[config.mk]
export PLATFORM = asap7
export DESIGN_NAME = pwm_led_bank_flat
export DESIGN_NICKNAME = d
export VERILOG_FILES = /design/src/rtl/pwm_led_bank_if.sv /design/src/rtl/pwm_led_bank.sv /design/src/flat_wrapper.sv
export SDC_FILE = /design/constraint.sdc
export NUM_CORES = 1
export LEC_CHECK = 0
export ABC_AREA = 1
export BUFFER_PORTS_ARGS = -buffer_cell BUFx2_ASAP7_75t_R
export CAP_MARGIN = 20
export CORE_ASPECT_RATIO = 2
export CORE_MARGIN = 2.5
export CORE_UTILIZATION = 42
export CORNER = TC
export CTS_CLUSTER_SIZE = 20
export DETAILED_ROUTE_END_ITERATION = 12
export SLEW_MARGIN = 25
export SYNTH_ARGS = -nofsm -noshare
export SYNTH_HDL_FRONTEND = slang
export SYNTH_SLANG_ARGS = --single-unit
[constraint.sdc]
# times in ps, capacitances in fF
create_clock -name i_clk -period 390 [get_ports i_clk]
set_input_delay 39 -clock i_clk [delete_from_list [all_inputs] [get_ports i_clk]]
set_output_delay 39 -clock i_clk [all_outputs]
set_load 1 [all_outputs]
[src/rtl/pwm_led_bank_if.sv]
// rtl/pwm_led_bank_if.sv - period request and per-channel write bus for pwm_led_bank
interface pwm_led_bank_if #(
  parameter int CNT_W = 8,
  parameter int CH_W  = 2
);
  logic [CNT_W-1:0] period;
  logic             wr_en;
  logic [CH_W-1:0]  wr_ch;
  logic [CNT_W-1:0] wr_duty;
  logic             wr_breathe;

  modport master (output period, wr_en, wr_ch, wr_duty, wr_breathe);
  modport slave  (input  period, wr_en, wr_ch, wr_duty, wr_breathe);
endinterface

[src/rtl/pwm_led_bank.sv]
// rtl/pwm_led_bank.sv - multi-channel PWM LED driver with shared period counter
// Duty and mode writes land in shadows and are applied only at period wrap.
module pwm_led_bank #(
  parameter int CHANNELS       = 4,
  parameter int CNT_W          = 8,
  parameter int PERIOD_DEFAULT = 100,
  parameter int CH_W           = (CHANNELS > 1) ? $clog2(CHANNELS) : 1
) (
  input  logic                i_clk,
  input  logic                i_rst,
  pwm_led_bank_if.slave       bus,
  output logic [CHANNELS-1:0] o_led,
  output logic                o_period_tick
);

  logic [CNT_W-1:0]    r_cnt;
  logic [CNT_W-1:0]    r_period;
  logic [CNT_W-1:0]    r_sh_duty [CHANNELS];
  logic [CNT_W-1:0]    r_duty    [CHANNELS];
  logic [CHANNELS-1:0] r_sh_mode;
  logic [CHANNELS-1:0] r_dir;          // 1 = ramping down

  logic                w_wrap;
  logic [CNT_W-1:0]    w_next_duty [CHANNELS];
  logic [CHANNELS-1:0] w_next_dir;

  assign w_wrap = (r_period <= CNT_W'(1)) || (r_cnt == r_period - CNT_W'(1));

  always_comb begin
    for (int i = 0; i < CHANNELS; i++) begin
      w_next_duty[i] = r_sh_duty[i];
      w_next_dir[i]  = r_dir[i];
      if (r_sh_mode[i]) begin
        if (r_duty[i] > r_sh_duty[i]) begin
          w_next_duty[i] = r_sh_duty[i];
          w_next_dir[i]  = 1'b1;
        end else if (!r_dir[i]) begin
          if (r_duty[i] < r_sh_duty[i]) begin
            w_next_duty[i] = r_duty[i] + CNT_W'(1);
            if (r_duty[i] + CNT_W'(1) == r_sh_duty[i]) w_next_dir[i] = 1'b1;
          end else if (r_sh_duty[i] != '0) begin
            // Already at the ceiling while heading up: turn around.
            w_next_duty[i] = r_duty[i] - CNT_W'(1);
            w_next_dir[i]  = (r_duty[i] != CNT_W'(1));
          end else begin
            w_next_duty[i] = '0;
          end
        end else begin
          if (r_duty[i] != '0) begin
            w_next_duty[i] = r_duty[i] - CNT_W'(1);
            if (r_duty[i] == CNT_W'(1)) w_next_dir[i] = 1'b0;
          end else begin
            w_next_duty[i] = '0;
            w_next_dir[i]  = 1'b0;
          end
        end
      end
    end
  end

  always_ff @(posedge i_clk) begin
    if (i_rst) begin
      r_cnt     <= '0;
      r_period  <= CNT_W'(PERIOD_DEFAULT);
      r_sh_mode <= '0;
      r_dir     <= '0;
      for (int i = 0; i < CHANNELS; i++) begin
        r_sh_duty[i] <= '0;
        r_duty[i]    <= '0;
      end
    end else begin
      for (int i = 0; i < CHANNELS; i++) begin
        if (bus.wr_en && (int'(bus.wr_ch) == i)) begin
          r_sh_duty[i] <= bus.wr_duty;
          r_sh_mode[i] <= bus.wr_breathe;
        end
      end
      if (w_wrap) begin
        r_cnt    <= '0;
        r_period <= bus.period;
        r_dir    <= w_next_dir;
        for (int i = 0; i < CHANNELS; i++) r_duty[i] <= w_next_duty[i];
      end else begin
        r_cnt <= r_cnt + CNT_W'(1);
      end
    end
  end

  always_comb begin
    for (int i = 0; i < CHANNELS; i++) o_led[i] = (r_cnt < r_duty[i]);
    o_period_tick = w_wrap;
  end

endmodule

[src/flat_wrapper.sv]
// flat-port wrapper written by rule: the top's interface ports become plain ports
module pwm_led_bank_flat 
#(
  parameter int CHANNELS       = 4,
  parameter int CNT_W          = 8,
  parameter int PERIOD_DEFAULT = 100,
  parameter int CH_W           = (CHANNELS > 1) ? $clog2(CHANNELS) : 1
)
  (i_clk, i_rst, o_led, o_period_tick, bus_period, bus_wr_en, bus_wr_ch, bus_wr_duty, bus_wr_breathe);
  pwm_led_bank_if #(.CNT_W(CNT_W), .CH_W(CH_W)) bus_i ();
  input  logic i_clk;
  input  logic i_rst;
  output logic [CHANNELS-1:0] o_led;
  output logic o_period_tick;
  input wire logic [$bits(bus_i.period)-1:0] bus_period;
  input wire logic [$bits(bus_i.wr_en)-1:0] bus_wr_en;
  input wire logic [$bits(bus_i.wr_ch)-1:0] bus_wr_ch;
  input wire logic [$bits(bus_i.wr_duty)-1:0] bus_wr_duty;
  input wire logic [$bits(bus_i.wr_breathe)-1:0] bus_wr_breathe;
  assign bus_i.period = bus_period;
  assign bus_i.wr_en = bus_wr_en;
  assign bus_i.wr_ch = bus_wr_ch;
  assign bus_i.wr_duty = bus_wr_duty;
  assign bus_i.wr_breathe = bus_wr_breathe;
  pwm_led_bank #(.CHANNELS(CHANNELS), .CNT_W(CNT_W), .PERIOD_DEFAULT(PERIOD_DEFAULT), .CH_W(CH_W)) u_core (.i_clk(i_clk), .i_rst(i_rst), .bus(bus_i), .o_led(o_led), .o_period_tick(o_period_tick));
endmodule
==> flow_summary.json, run 1 <==
{
  "detail-route-antenna-nets": 0,
  "firstDrtPassIters": 3,
  "wirelength_um": 3200,
  "die_w_um": 17.2,
  "cts_buffers": 9,
  "cp_common_cell": "NAND2x1",
  "critPathRequiredTime_ps": 351,
  "syn_nets": 1108,
  "dieArea_um2": 507,
  "fin_area_um2": 138,
  "final.min_clock_period_ps": 378,
  "n_antenna_cell": 0,
  "grt_pass1_vias": 8686,
  "peakVddDrop_mv": 1.83,
  "worst_pin_slew_ps": 119,
  "cts.path.max_buffers": 2,
  "wl_per_cell_um": 2.40,
  "synth_compound_area_share_pct": 28.0,
  "drtIter0Drc": 133,
  "grt_pass1_wl_um": 4790,
  "timing.rr.end": "u_core.r_cnt[7]",
  "core_area_um2": 292,
  "setup_viol": 0,
  "synth_comb_area_leader": "simple AND/OR/NAND/NOR gates",
  "cp_slowest_cell": "DFFHQNx1",
  "path_cells": "BUFx3 -> XNOR2x2 -> NAND2x1 -> AOI21x1 -> NAND2x1 -> NOR2x1 -> NAND2x1 -> OAI21x1 -> BUFx6f -> BUFx3",
  "setup_tns_ps": 0,
  "nets": 1175,
  "worstHoldStart": "bus_period[2]",
  "netlist_instances": 1086,
  "synth_warnings": 1,
  "critPathKind": "flop to output pin",
  "netlist_area_um2": 126,
  "r2r_cells": 11,
  "whs_path_depth": 3,
  "avgSynthCellArea_um2": 0.116,
  "yosys.area_share.simple_pct": 32.0,
  "grt_usage_pct": 7.62,
  "post-route-period-util_pct": 97.0,
  "gp_congestion": 0.604,
  "drive_gt1_share_pct": 25.1,
  "pin_count": 27,
  "portBuffers": 26,
  "clock_latency_ps": 58,
  "hpwl_um": 2680,
  "rows": 89,
  "arrival_ps": 339,
  "grt_max_degree": 27,
  "die_h_um": 29.4,
  "synthAdderAreaFrac_pct": 0.523,
  "cp-end-kind": "output pin",
  "hold_class": "input port to flop",
  "crit_path_max_fanout": 6,
  "maxCapViolCount": 0,
  "cts_root_buf": "BUFx8",
  "dpl_cell_area_um2": 134,
  "cts.clk_slew.worst_paths_ps": 19,
  "critPathLaunchType": "flop",
  "r2r_slack_ps": 26,
  "holdPathEnd": "u_core.r_period[2]",
  "drv_slew": 0,
  "hold_viol": 0,
  "route.m4.wl_um": 134,
  "yosys-top-cells-area": "DFFHQNx1 20%, NAND2x1 9.8%, OAI21x1 9.7%, NOR2x1 9.1%, XOR2x2 8.0%",
  "wl_m3_um": 1960,
  "cts_max_level": 3,
  "rsz0062_at_grt": "true",
  "via_per_inst": 6.91,
  "reg2reg_from": "u_core.r_period[1]",
  "synth.distinct_cells": 32,
  "initial_utilization_pct": 43.0,
  "via_count": 9228,
  "cts_tree": "built",
  "synth.ff_latch_count": 88,
  "finClkSkew_ps": 4.33,
  "syn2layout_area_growth_pct": 9.86,
  "drc": 0,
  "fmax_mhz": 2640,
  "overflow": 0,
  "slew_headroom_pct": 62.9,
  "leakage_uw": 0.142,
  "drt-m2-wl_um": 1010,
  "synth.largest_area_cell": "DFFHQNx1",
  "synth-xor-area-share_pct": 10.2,
  "ys_seq_area_share_pct": 20.4,
  "synth_top_area_share_pct": 20.4,
  "numClockSinks": 88,
  "slowest_delay_ps": 64,
  "run_status": "finished, final reports clean",
  "powerDensity_mw_per_mm2": 4600
}
-- stage by stage --
| stage | std cells | hold slack (ps) | util [%] | worst slack (ps) | total power [uW] |
|---|---|---|---|---|---|
| after floorplan | 1086 | 43.7 | - | 28.6 | 414 |
| after global placement | 1307 | 59.5 | 46.1 | 29.9 | 440 |
| after detailed placement | 1307 | 60.2 | 46.1 | 28.4 | 440 |
| after CTS | 1329 | 0.240 | 47.0 | 2.29 | 636 |
| after global routing | 1336 | 0.742 | 47.2 | -4.55 | 651 |
| final | 1336 | 3.03 | 47.2 | 11.7 | 634 |
-- cells in the final DEF, fill, tap and decap left out --
| cell | count |
|---|---|
| BUFx3 | 71 |
| AOI21x1 | 60 |
| XOR2x2 | 63 |
| BUFx4f | 1 |
| XNOR2x2 | 17 |
| AOI22x1 | 16 |
| AND3x1 | 28 |
| NOR2x2 | 2 |
| BUFx6f | 6 |
| AND2x2 | 37 |
| BUFx2 | 32 |
| AO22x1 | 47 |
| DFFHQNx1 | 87 |
| OA22x2 | 1 |
| OR2x2 | 1 |
| NAND3x1 | 21 |
| OR3x1 | 9 |
| AND4x1 | 15 |
| NOR2x1 | 131 |
| MAJx2 | 5 |
| INVx3 | 3 |
| OA21x2 | 12 |
| NAND2x2 | 22 |
| INVx1 | 143 |
| OAI22x1 | 9 |
| OA211x2 | 1 |
| AO221x1 | 2 |
| INVx2 | 5 |
| BUFx10 | 1 |
| NOR3x1 | 9 |
| INVx5 | 1 |
| DFFHQNx2 | 1 |
| AOI211x1 | 6 |
| NAND2x1 | 141 |
| BUFx8 | 9 |
| AO21x1 | 39 |
| OAI21x1 | 104 |
-- cells by family after synthesis --
logic type | after synthesis
AND/OR/NAND/NOR | 416
AO/OA/AOI/OAI | 297
buffers and inverters | 200
flip-flops | 88
XOR/XNOR | 80
adder cells (fa/ha/maj) | 5
-- sequential cells by signal, summed over array words and instances, names as in the netlist --
register          flops
u_core.r_dir          4
u_core.r_period       8
u_core.r_sh_mode      4
u_core.r_cnt          8
u_core.r_duty        32
u_core.r_sh_duty     32
-- cell usage after synthesis --
| library cell | n |
|---|---|
| OA211x2 | 1 |
| DFFHQNx1 | 88 |
| AO22x1 | 47 |
| MAJx2 | 5 |
| XOR2x2 | 63 |
| NAND3x1 | 21 |
| AND2x2 | 37 |
| INVx2 | 4 |
| AOI211x1 | 6 |
| AND3x1 | 28 |
| AO221x1 | 2 |
| BUFx12f | 2 |
| OR3x1 | 9 |
| BUFx6f | 4 |
| BUFx3 | 1 |
| NOR2x1 | 131 |
| AOI21x1 | 60 |
| AOI22x1 | 16 |
| OAI21x1 | 104 |
| NAND2x2 | 22 |
| NOR3x1 | 9 |
| NOR2x2 | 2 |
| BUFx2 | 45 |
| XNOR2x2 | 17 |
| INVx1 | 144 |
| OA22x2 | 1 |
| OR2x2 | 1 |
| AO21x1 | 39 |
| AND4x1 | 15 |
| OAI22x1 | 9 |
| NAND2x1 | 141 |
| OA21x2 | 12 |
-- layer usage --
layer | GRT usage, % | up-vias | part of all wire, %
M1 | - | 3678 | -
M2 | 13.0 | 5208 | 32
M3 | 19.8 | 294 | 61
M4 | 1.00 | 48 | 4.2
M5 | 2.19 | 0 | 3.0
M6 | 0 | 0 | 0
M7 | 0 | - | 0
-- area by class of cell --
cell class | instances | area, um^2
Clock buffer | 12 | 1.97
Clock inverter | 4 | 0.321
Fill cell | 1647 | 154
Inverter | 148 | 6.55
Multi-Input combinational cell | 798 | 88.9
Sequential cell | 88 | 25.7
Tap cell | 178 | 5.19
Timing Repair Buffer | 108 | 9.35
-- report_power, final --
group	switching (uW)	total, uW	internal, uW
Combinational	95.1	153	58.0
Clock	102	203	101
Sequential	5.50	278	273
Total	202	634	432
-- timing repair --
item	4_1_cts	5_1_grt
setup buffers	1	6
endpoints found under the hold margin	5	1
gates cloned	0	0
hold buffers	5	1
gates resized for setup	2	3
setup endpoints to repair	1	2
pin swaps	1	8
-- worst max-delay path by stage --
stage                              start                  end  slack, ps  depth (start not counted)
floorplan            u_core.r_duty[0][5]  u_core.r_duty[0][2]         29                         12
global placement      u_core.r_period[2]      u_core.r_cnt[7]         30                         12
detailed placement  u_core.r_duty[0][13]  u_core.r_duty[0][9]         28                         10
CTS                   u_core.r_period[2]        o_period_tick          2                         11
global route          u_core.r_period[2]        o_period_tick         -5                         11
finish                u_core.r_period[1]        o_period_tick         12                         10
-- critical path, delay by kind of cell (launching register included) --
family	cells	cell delay [ps]
AO/OA/AOI/OAI	2	32
XOR/XNOR	1	38
buffers and inverters	3	80
flip-flops	1	64
AND/OR/NAND/NOR	4	63
(Power assumes the default switching activity.)
==> run 2: changes to the inputs <==
CTS_BUF_LIST = BUFx4_ASAP7_75t_R   (was unset)
==> flow_summary.json, run 2 (same netlist as run 1, synthesis figures left out) <==
{
  "run_status": "finished, final reports clean",
  "slowest_delay_ps": 66,
  "cts_buffers": 9,
  "path_cells": "BUFx3 -> XNOR2x2 -> NAND2x1 -> AOI21x1 -> NAND2x1 -> NOR2x1 -> NAND2x1 -> OAI21x1 -> BUFx6f -> BUFx6f",
  "drt-m2-wl_um": 1010,
  "firstDrtPassIters": 4,
  "critPathRequiredTime_ps": 351,
  "crit_buf_inv": 3,
  "die_w_um": 17.2,
  "top_regs": "u_core.r_duty (32), u_core.r_sh_duty (32)",
  "drive_gt1_share_pct": 26.1,
  "setup_viol": 0,
  "post-route-period-util_pct": 100,
  "cts_root_buf": "BUFx4",
  "route.m4.wl_um": 139,
  "finClkSkew_ps": 5.18,
  "drtIter0Drc": 148,
  "grt_pass1_wl_um": 4820,
  "cts_max_level": 3,
  "utilization_pct": 47.3,
  "whs_path_depth": 4,
  "hold_viol": 0,
  "via_per_inst": 6.84,
  "crit_path_max_fanout": 6,
  "startpoint": "u_core.r_period[1]",
  "drc": 0,
  "pin_count": 27,
  "grt_usage_pct": 7.67,
  "r2r_cells": 11,
  "layout_commonest_cell": "INVx1",
  "wirelength_um": 3220,
  "cp_common_cell": "NAND2x1",
  "worstHoldStart": "bus_period[2]",
  "drv_slew": 0,
  "place_ws_ps": 28.4,
  "cts.path.max_buffers": 2,
  "clock_latency_ps": 70,
  "reg2reg_from": "u_core.r_period[1]",
  "numClockSinks": 88,
  "wl_m3_um": 1990,
  "critPathLaunchType": "flop",
  "fmax_mhz": 2560,
  "hpwl_um": 2680,
  "rows": 89,
  "via_count": 9235,
  "leakage_uw": 0.142,
  "dieArea_um2": 507,
  "holdPathEnd": "u_core.r_period[2]",
  "path_delay_family": "buffers and inverters",
  "grt_pass1_vias": 8762,
  "slew_headroom_pct": 62.4,
  "maxCapViolCount": 0,
  "nets": 1189,
  "cp_slowest_cell": "DFFHQNx1",
  "syn2layout_area_growth_pct": 10.1,
  "worst_pin_slew_ps": 120,
  "final.min_clock_period_ps": 390,
  "wl_per_cell_um": 2.39,
  "totalPowerFinal_uw": 584,
  "n_antenna_cell": 0,
  "final_cell_mix": "144 x INVx1, 141 x NAND2x1, 131 x NOR2x1, 104 x OAI21x1, 85 x DFFHQNx1",
  "cts_tree": "built",
  "holdWs_ps": 5.25,
  "setup_slack_ps": 0.0573,
  "cts.clk_slew.worst_paths_ps": 28,
  "hold_class": "input port to flop",
  "timing.rr.end": "u_core.r_cnt[7]",
  "arrival_ps": 351,
  "grt_max_degree": 27,
  "powerDensity_mw_per_mm2": 4220,
  "critPathKind": "flop to output pin",
  "core_area_um2": 292,
  "die_h_um": 29.4,
  "setup_tns_ps": 0,
  "gp_congestion": 0.604,
  "initial_utilization_pct": 43.0,
  "cp-end-kind": "output pin",
  "peakVddDrop_mv": 1.53,
  "r2r_slack_ps": 24,
  "fillers": 1644,
  "rsz0062_at_grt": "true",
  "overflow": 0,
  "detail-route-antenna-nets": 0,
  "portBuffers": 26
}
run 2: cell types whose count changed in the layout (fill, tap and decap cells not counted), sizes merged:
cell  previous run  this run
BUF            120       132
INV            152       154
run 2: stage by stage:
stage	instance area, um^2	cells
final	138	1350
after global routing	138	1350
after CTS	138	1344
after detailed placement	134	1307
after global placement	134	1307
after floorplan	126	1086
run 2: final cells by class:
cell class | instances | area, um^2 | share of cell area [%]
clock buffers | 10 | 1.02 | 0.738
clock inverters | 6 | 0.437 | 0.316
inverters | 148 | 6.53 | 4.73
multi-input cells | 798 | 88.9 | 64.3
flip-flops and latches | 88 | 25.7 | 18.6
well taps | 178 | 5.19 | 3.76
repair buffers | 122 | 10.5 | 7.57
run 2: routing by layer:
layer,vias up,GRT usage [%]
M3,264,20.1
M1,3706,-
M5,2,2.01
M4,47,0.940
M7,-,0
M2,5214,13.1
M6,2,0
run 2: how the worst max path moves through the flow:
| stage | end | slack (ps) | depth (start not counted) |
|---|---|---|---|
| after global routing | o_period_tick | -18 | 11 |
| after floorplan | u_core.r_duty[0][2] | 29 | 12 |
| after CTS | o_period_tick | -3 | 11 |
| final | o_period_tick | 0.06 | 10 |
| after detailed placement | u_core.r_duty[0][9] | 28 | 10 |
| after global placement | u_core.r_cnt[7] | 30 | 12 |
run 2: worst reg2reg max path: stages, from the launching register on:
cell and delay (ps):
DFFHQNx1 66, BUFx3 31, XNOR2x2 38, NAND2x1 12
AOI21x1 13, NAND2x1 16, NOR2x1 18, NAND2x1 20
OAI21x1 19, NOR2x2 41, BUFx6f 46, AND2x2 33
run 2: power by group:
group	switching [uW]	leakage, uW	internal (uW)
registers	5.56	0.0195	271
clock network	98.5	0.00165	52.3
logic	95.9	0.121	60.2
run 2: timing repair:
item,CTS,global route
hold buffers,19,2
setup endpoints to repair,2,3
resized for setup,3,6
setup buffers,2,4
endpoints found under the hold margin,35,2
pin swaps,1,6
